`src/rtl/r820_pkg.sv`:
```
// Shared constants, state encoding and band helper for the R820 tuner control path.
// Also the home of the VHF threshold the R820 controller's vhf_on decision should use.
package r820_pkg;

    localparam int unsigned VHF_THR_DEF          = 585;
    localparam int unsigned IF_FREQ              = 4_000_000;
    localparam logic [31:0] F_MIN                = 32'd24_000_000;
    localparam logic [31:0] F_MAX                = 32'd1_766_000_000;
    localparam int unsigned HOLD_CYCLES_DEF      = 4096;
    localparam int unsigned BAND_HOLD_CYCLES_DEF = 65536;
    localparam int unsigned CNT_W_DEF            = 17;

    typedef enum logic [1:0] {
        IDLE   = 2'd0,
        COMMIT = 2'd1,
        HOLD   = 2'd2
    } state_t;

    // VHF only counts while running; a stopped tuner sits in no band.
    function automatic logic is_vhf(input logic [31:0] f, input logic r, input logic [15:0] thr);
        return (f[31:16] > thr) && r;
    endfunction

endpackage

```
`src/rtl/r820_holdoff_timer.sv`:
```
// Loadable down-counter; done is high while the count sits at zero.
module r820_holdoff_timer
    import r820_pkg::*;
#(
    parameter int unsigned CNT_W = CNT_W_DEF
) (
    input  logic             clock,
    input  logic             reset,
    input  logic             load,
    input  logic [CNT_W-1:0] load_val,
    input  logic             dec,
    output logic             done
);

    logic [CNT_W-1:0] cnt;

    always_ff @(posedge clock) begin
        if (reset) begin
            cnt <= '0;
        end else if (load) begin
            cnt <= load_val;
        end else if (dec && (cnt != '0)) begin
            cnt <= cnt - CNT_W'(1);
        end
    end

    assign done = (cnt == '0);

endmodule

```
`src/rtl/r820_freq_gate.sv`:
```
// Rate-limited freq/run feeder for the R820 I2C controller; band crossings get a long hold.
// Build option FREQ_CLAMP_EN clamps captured frequencies to [F_MIN, F_MAX] and adds `clamped`.
//
// state  | meaning
// IDLE   | no hold active; compare pending request against committed pair
// COMMIT | one cycle: publish pending pair, load hold-off timer
// HOLD   | hold-off running; new requests only overwrite the pending slot
module r820_freq_gate
    import r820_pkg::*;
#(
    parameter int unsigned HOLD_CYCLES      = HOLD_CYCLES_DEF,
    parameter int unsigned BAND_HOLD_CYCLES = BAND_HOLD_CYCLES_DEF,
    parameter int unsigned VHF_THR          = VHF_THR_DEF,
    parameter int unsigned CNT_W            = CNT_W_DEF
) (
    input  logic        clock,
    input  logic        reset,
    input  logic [31:0] rx_freq,
    input  logic        rx_run,
    input  logic        rx_valid,
    output logic [31:0] freq,
    output logic        run,
    output logic        busy,
`ifdef FREQ_CLAMP_EN
    output logic        clamped,
`endif
    output logic [15:0] drop_cnt
);

    localparam logic [CNT_W-1:0] LOAD_SHORT = CNT_W'(HOLD_CYCLES - 1);
    localparam logic [CNT_W-1:0] LOAD_BAND  = CNT_W'(BAND_HOLD_CYCLES - 1);
    localparam logic [15:0]      THR        = 16'(VHF_THR);

    state_t           state, state_nxt;
    logic [31:0]      pend_f;
    logic             pend_r;
    logic             pend_v;
    logic [31:0]      cap_f;
    logic             same_val;
    logic             long_hold;
    logic             commit;
    logic             consume;
    logic             tmr_load;
    logic             tmr_dec;
    logic             tmr_done;
    logic [CNT_W-1:0] tmr_val;

`ifdef FREQ_CLAMP_EN
    logic clamp_lo, clamp_hi;

    assign clamp_lo = (rx_freq < F_MIN);
    assign clamp_hi = (rx_freq > F_MAX);
    assign cap_f    = clamp_lo ? F_MIN : (clamp_hi ? F_MAX : rx_freq);

    always_ff @(posedge clock) begin
        if (reset) begin
            clamped <= 1'b0;
        end else begin
            clamped <= rx_valid && (clamp_lo || clamp_hi);
        end
    end
`else
    assign cap_f = rx_freq;
`endif

    assign same_val  = ({pend_f, pend_r} == {freq, run});
    assign long_hold = (is_vhf(pend_f, pend_r, THR) != is_vhf(freq, run, THR)) || (pend_r != run);
    assign busy      = (state != IDLE) || pend_v;

    always_ff @(posedge clock) begin
        if (reset) begin
            state <= IDLE;
        end else begin
            state <= state_nxt;
        end
    end

    always_comb begin
        state_nxt = state;
        commit    = 1'b0;
        consume   = 1'b0;
        tmr_load  = 1'b0;
        tmr_dec   = 1'b0;
        tmr_val   = long_hold ? LOAD_BAND : LOAD_SHORT;
        unique case (state)
            IDLE: begin
                if (pend_v) begin
                    if (same_val) begin
                        consume = 1'b1;
                    end else begin
                        state_nxt = COMMIT;
                    end
                end
            end
            COMMIT: begin
                commit    = 1'b1;
                consume   = 1'b1;
                tmr_load  = 1'b1;
                state_nxt = HOLD;
            end
            HOLD: begin
                if (tmr_done) begin
                    state_nxt = IDLE;
                end else begin
                    tmr_dec = 1'b1;
                end
            end
            default: state_nxt = IDLE;
        endcase
    end

    // A strobe coinciding with consumption of the slot is not a drop; it simply refills it.
    always_ff @(posedge clock) begin
        if (reset) begin
            freq     <= '0;
            run      <= 1'b0;
            pend_f   <= '0;
            pend_r   <= 1'b0;
            pend_v   <= 1'b0;
            drop_cnt <= '0;
        end else begin
            if (commit) begin
                freq <= pend_f;
                run  <= pend_r;
            end
            if (rx_valid) begin
                pend_f <= cap_f;
                pend_r <= rx_run;
                pend_v <= 1'b1;
                if (pend_v && !consume && (drop_cnt != 16'hFFFF)) begin
                    drop_cnt <= drop_cnt + 16'd1;
                end
            end else if (consume) begin
                pend_v <= 1'b0;
            end
        end
    end

    r820_holdoff_timer #(
        .CNT_W (CNT_W)
    ) u_timer (
        .clock    (clock),
        .reset    (reset),
        .load     (tmr_load),
        .load_val (tmr_val),
        .dec      (tmr_dec),
        .done     (tmr_done)
    );

endmodule

```
`config.mk`:
```
export PLATFORM = asap7
export DESIGN_NAME = r820_freq_gate
export DESIGN_NICKNAME = d
export VERILOG_FILES = /design/src/rtl/r820_pkg.sv /design/src/rtl/r820_holdoff_timer.sv /design/src/rtl/r820_freq_gate.sv
export SDC_FILE = /design/constraint.sdc
export NUM_CORES = 1
export LEC_CHECK = 0
export BUFFER_PORTS_ARGS = -buffer_cell BUFx2_ASAP7_75t_R
export CORE_MARGIN = 1.5
export CORE_UTILIZATION = 53
export CORNER = WC
export CTS_CLUSTER_SIZE = 20
export DETAILED_ROUTE_END_ITERATION = 6
export HOLD_SLACK_MARGIN = 8.0
export PLACE_DENSITY = 0.79
export SETUP_SLACK_MARGIN = 15.0
export SYNTH_ARGS = -nofsm -noshare
export SYNTH_HDL_FRONTEND = slang
export SYNTH_SLANG_ARGS = --single-unit
```
`constraint.sdc`:
```
# times in ps, capacitances in fF
create_clock -name clock -period 474 [get_ports clock]
set_input_delay 71.1 -clock clock [delete_from_list [all_inputs] [get_ports clock]]
set_output_delay 71.1 -clock clock [all_outputs]
set_load 2 [all_outputs]
```
==> reports/qor.txt <==
Peak Freq = 1980 MHz
Post-Syn Instances = 640
Primary FF master, synth = DFFHQNx1
WL per Instance = 2.05 um
Clock Latency Late Sink = 100 ps
Hold Crit Start = rx_freq[6]
RD Place Congestion = 0.597
synthesized area per cell = 0.125 sq um
RR Startpoint = drop_cnt[4]
Seq pwr share = 49.0%
Final ANT Viol Nets = 0
status = finished with violations
unrepaired setup endpoints after global routing = true
max_slew headroom = 53.1%
layout cell share with drive strength beyond 1 = 48.4%
drt total wl = 1700 um
first-pass GRT wire length = 2630 um
DP Area = 88.4 sq um
largest net degree at the start of global routing = 50
number of global-route vias before repair = 5530
number of port buffers = 85
CP Class = flop to flop
CORE AREA = 149 sq um
Initial Util = 53.7%
TritonRoute pass-1 iters = 4
Data arrival, critical path = 581 ps
clock power share = 24.1%
area leader, netlist = DFFHQNx1
Reg clk slew, reported paths = 43 ps
CTS tree = done
reg2reg setup slack = -30 ps
final max-slew violation count = 0
pwr dens = 5130 nW/um^2
Die W = 15.3 um
Hold Path Depth = 2
Critical Path RT = 551 ps
Root Buffer Master = BUFx4
Net Switching = 133 uW
CP startpoint = drop_cnt[4]
filler cell count = 758
post-DR vias/cell = 7.14
Clock Sinks = 102
Seq/Total Area, Yosys = 37.2%
DRC Markers = 0
area grow syn2layout = 13.9%
syn nets = 676
Yosys cell types = 36
pre-CTS setup slack = -15.6 ps
Worst Tran Pin Value = 150 ps
startpoint types = flop
die height = 15.3 um
post-layout min period = 504 ps
fin crit share = 106%
worst reg2reg endpoint = drop_cnt[8]
Die Area = 234 sq um
internal cell power = 333 uW
total of max-cap violations = 0
min-delay worst type = input port to flop
Finished Cell Area = 91.1 sq um
IO Count = 86
nets = 770
mapped cell area = 80.0 sq um
Iter 0 DRT Violations = 122
FF+latch area = 29.7 sq um
ranking of synthesized cells by area = DFFHQNx1, OA211x2, BUFx2
Crit. End Element = flop
Detail Placement HPWL = 1300 um
FF+latch count, synth = 102
num rows = 45
CTS H-tree lvls = 3
Max FO, Critical Path = 6
Worst Reg2Reg Path Length in Cells = 7
Switching Share = 28.4%
clock buffer depth = 2
failing checks = setup timing
Final setup viols = 16
Ant. Diodes = 0
Gate power share = 26.9%
Pleak = 1150 nW
Final WS setup = -30.0 ps
Num CTS Buffers = 9
area of the multi-input gates = 39.1 sq um
GR Util All Layers = 8.76%
area share of the largest cell type after synthesis = 37.2%
FFs w/ async S/R, synth = 0%
final hold vios = 0
maximum vdd drop = 1.75 mV
Post-synth top cells = DFFHQNx1, BUFx2, OA211x2
grt total ovfl = 0
most frequent cell after synthesis = DFFHQNx1
Final Skew = 8.18 ps
Warnings, synthesis = 1
Worst Hold Path EP = pend_f[6]
total vias in the final route = 5915
metrics by stage:
step,std cells,utilization (%),TNS (ps),power (mW),hold WS [ps]
after floorplan,640,-,-192,0.337,79.4
after global placement,806,59.4,-33.6,0.359,85.4
after detailed placement,806,59.4,-119,0.361,88.3
after CTS,823,60.6,-191,0.466,13.0
after global routing,828,61.2,-474,0.480,8.06
final,828,61.2,-307,0.467,16.0
area by class of cell:
| type | instances | share of cell area (%) |
|---|---|---|
| clock buffers | 13 | 1.71 |
| clock inverters | 2 | 0.160 |
| inverters | 79 | 4.07 |
| multi-input cells | 355 | 42.9 |
| flip-flops and latches | 102 | 32.7 |
| well taps | 90 | 2.88 |
| repair buffers | 187 | 15.6 |
layout by cell type, fill, tap and decap left out, drive strengths merged, types with 7 or more instances in the layout:
cell type	instances
AND3	28
NOR2	7
AND4	18
OA21	10
OA211	75
INV	81
AO22	10
OR5	8
XNOR2	16
NAND2	71
OR3	16
AO21	21
XOR2	10
DFFHQN	102
BUF	200
AOI21	7
AND2	11
OR4	14
flip-flops by register name, summed over array words and instances (netlist names):
name         count
freq            32
pend_f          32
u_timer.cnt     17
drop_cnt        16
state            2
pend_r           1
pend_v           1
run              1
routing by layer:
layer	vias to the layer above	routed length, um	share of wire [%]	global-route usage [%]
M7	-	0	0	0
M6	0	0	0	0
M4	62	188	11	2.98
M2	3108	606	36	18.8
M1	2328	-	-	-
M5	0	69	4.1	2.84
M3	417	836	49	17.9
critical path: stages (launching register included):
cell and delay, ps:
DFFHQNx1 88, OR5x1 85, OR5x1 72, OR4x1 74, AND3x4 53, AND2x4 38, NAND2x2 26, OA211x2 45
worst max path at each step:
stage                        to  cells past startpoint  slack, ps
floorplan           drop_cnt[7]                      9        -30
global placement    drop_cnt[2]                      7         -7
detailed placement  drop_cnt[2]                      7        -16
CTS                 drop_cnt[8]                      7        -21
global route        drop_cnt[7]                      7        -40
finish              drop_cnt[8]                      7        -30
logic make-up (layout without fill, tap and decap cells):
group | after synthesis | in the layout | synth area share [%]
buffers and inverters | 184 | 281 | 14.5
XOR/XNOR | 26 | 26 | 5.21
AO/OA/AOI/OAI | 143 | 143 | 21.5
flip-flops | 102 | 102 | 37.2
AND/OR/NAND/NOR | 185 | 186 | 21.7
power by group through the flow:
stage	clock network (mW)	registers [mW]	logic, mW
finish	0.113	0.229	0.126
global route	0.119	0.230	0.131
CTS	0.113	0.229	0.125
detailed placement	0	0.237	0.124
global placement	0	0.237	0.122
floorplan	0	0.240	0.0972
what timing repair did:
action	in CTS	in global routing
setup buffers	1	3
hold buffers	0	2
pin swaps	2	10
endpoints found under the setup margin	17	18
cloned	1	1
endpoints found under the hold margin	0	2
gates resized for setup	2	8
No activity file was read; power rests on OpenSTA's default activity.
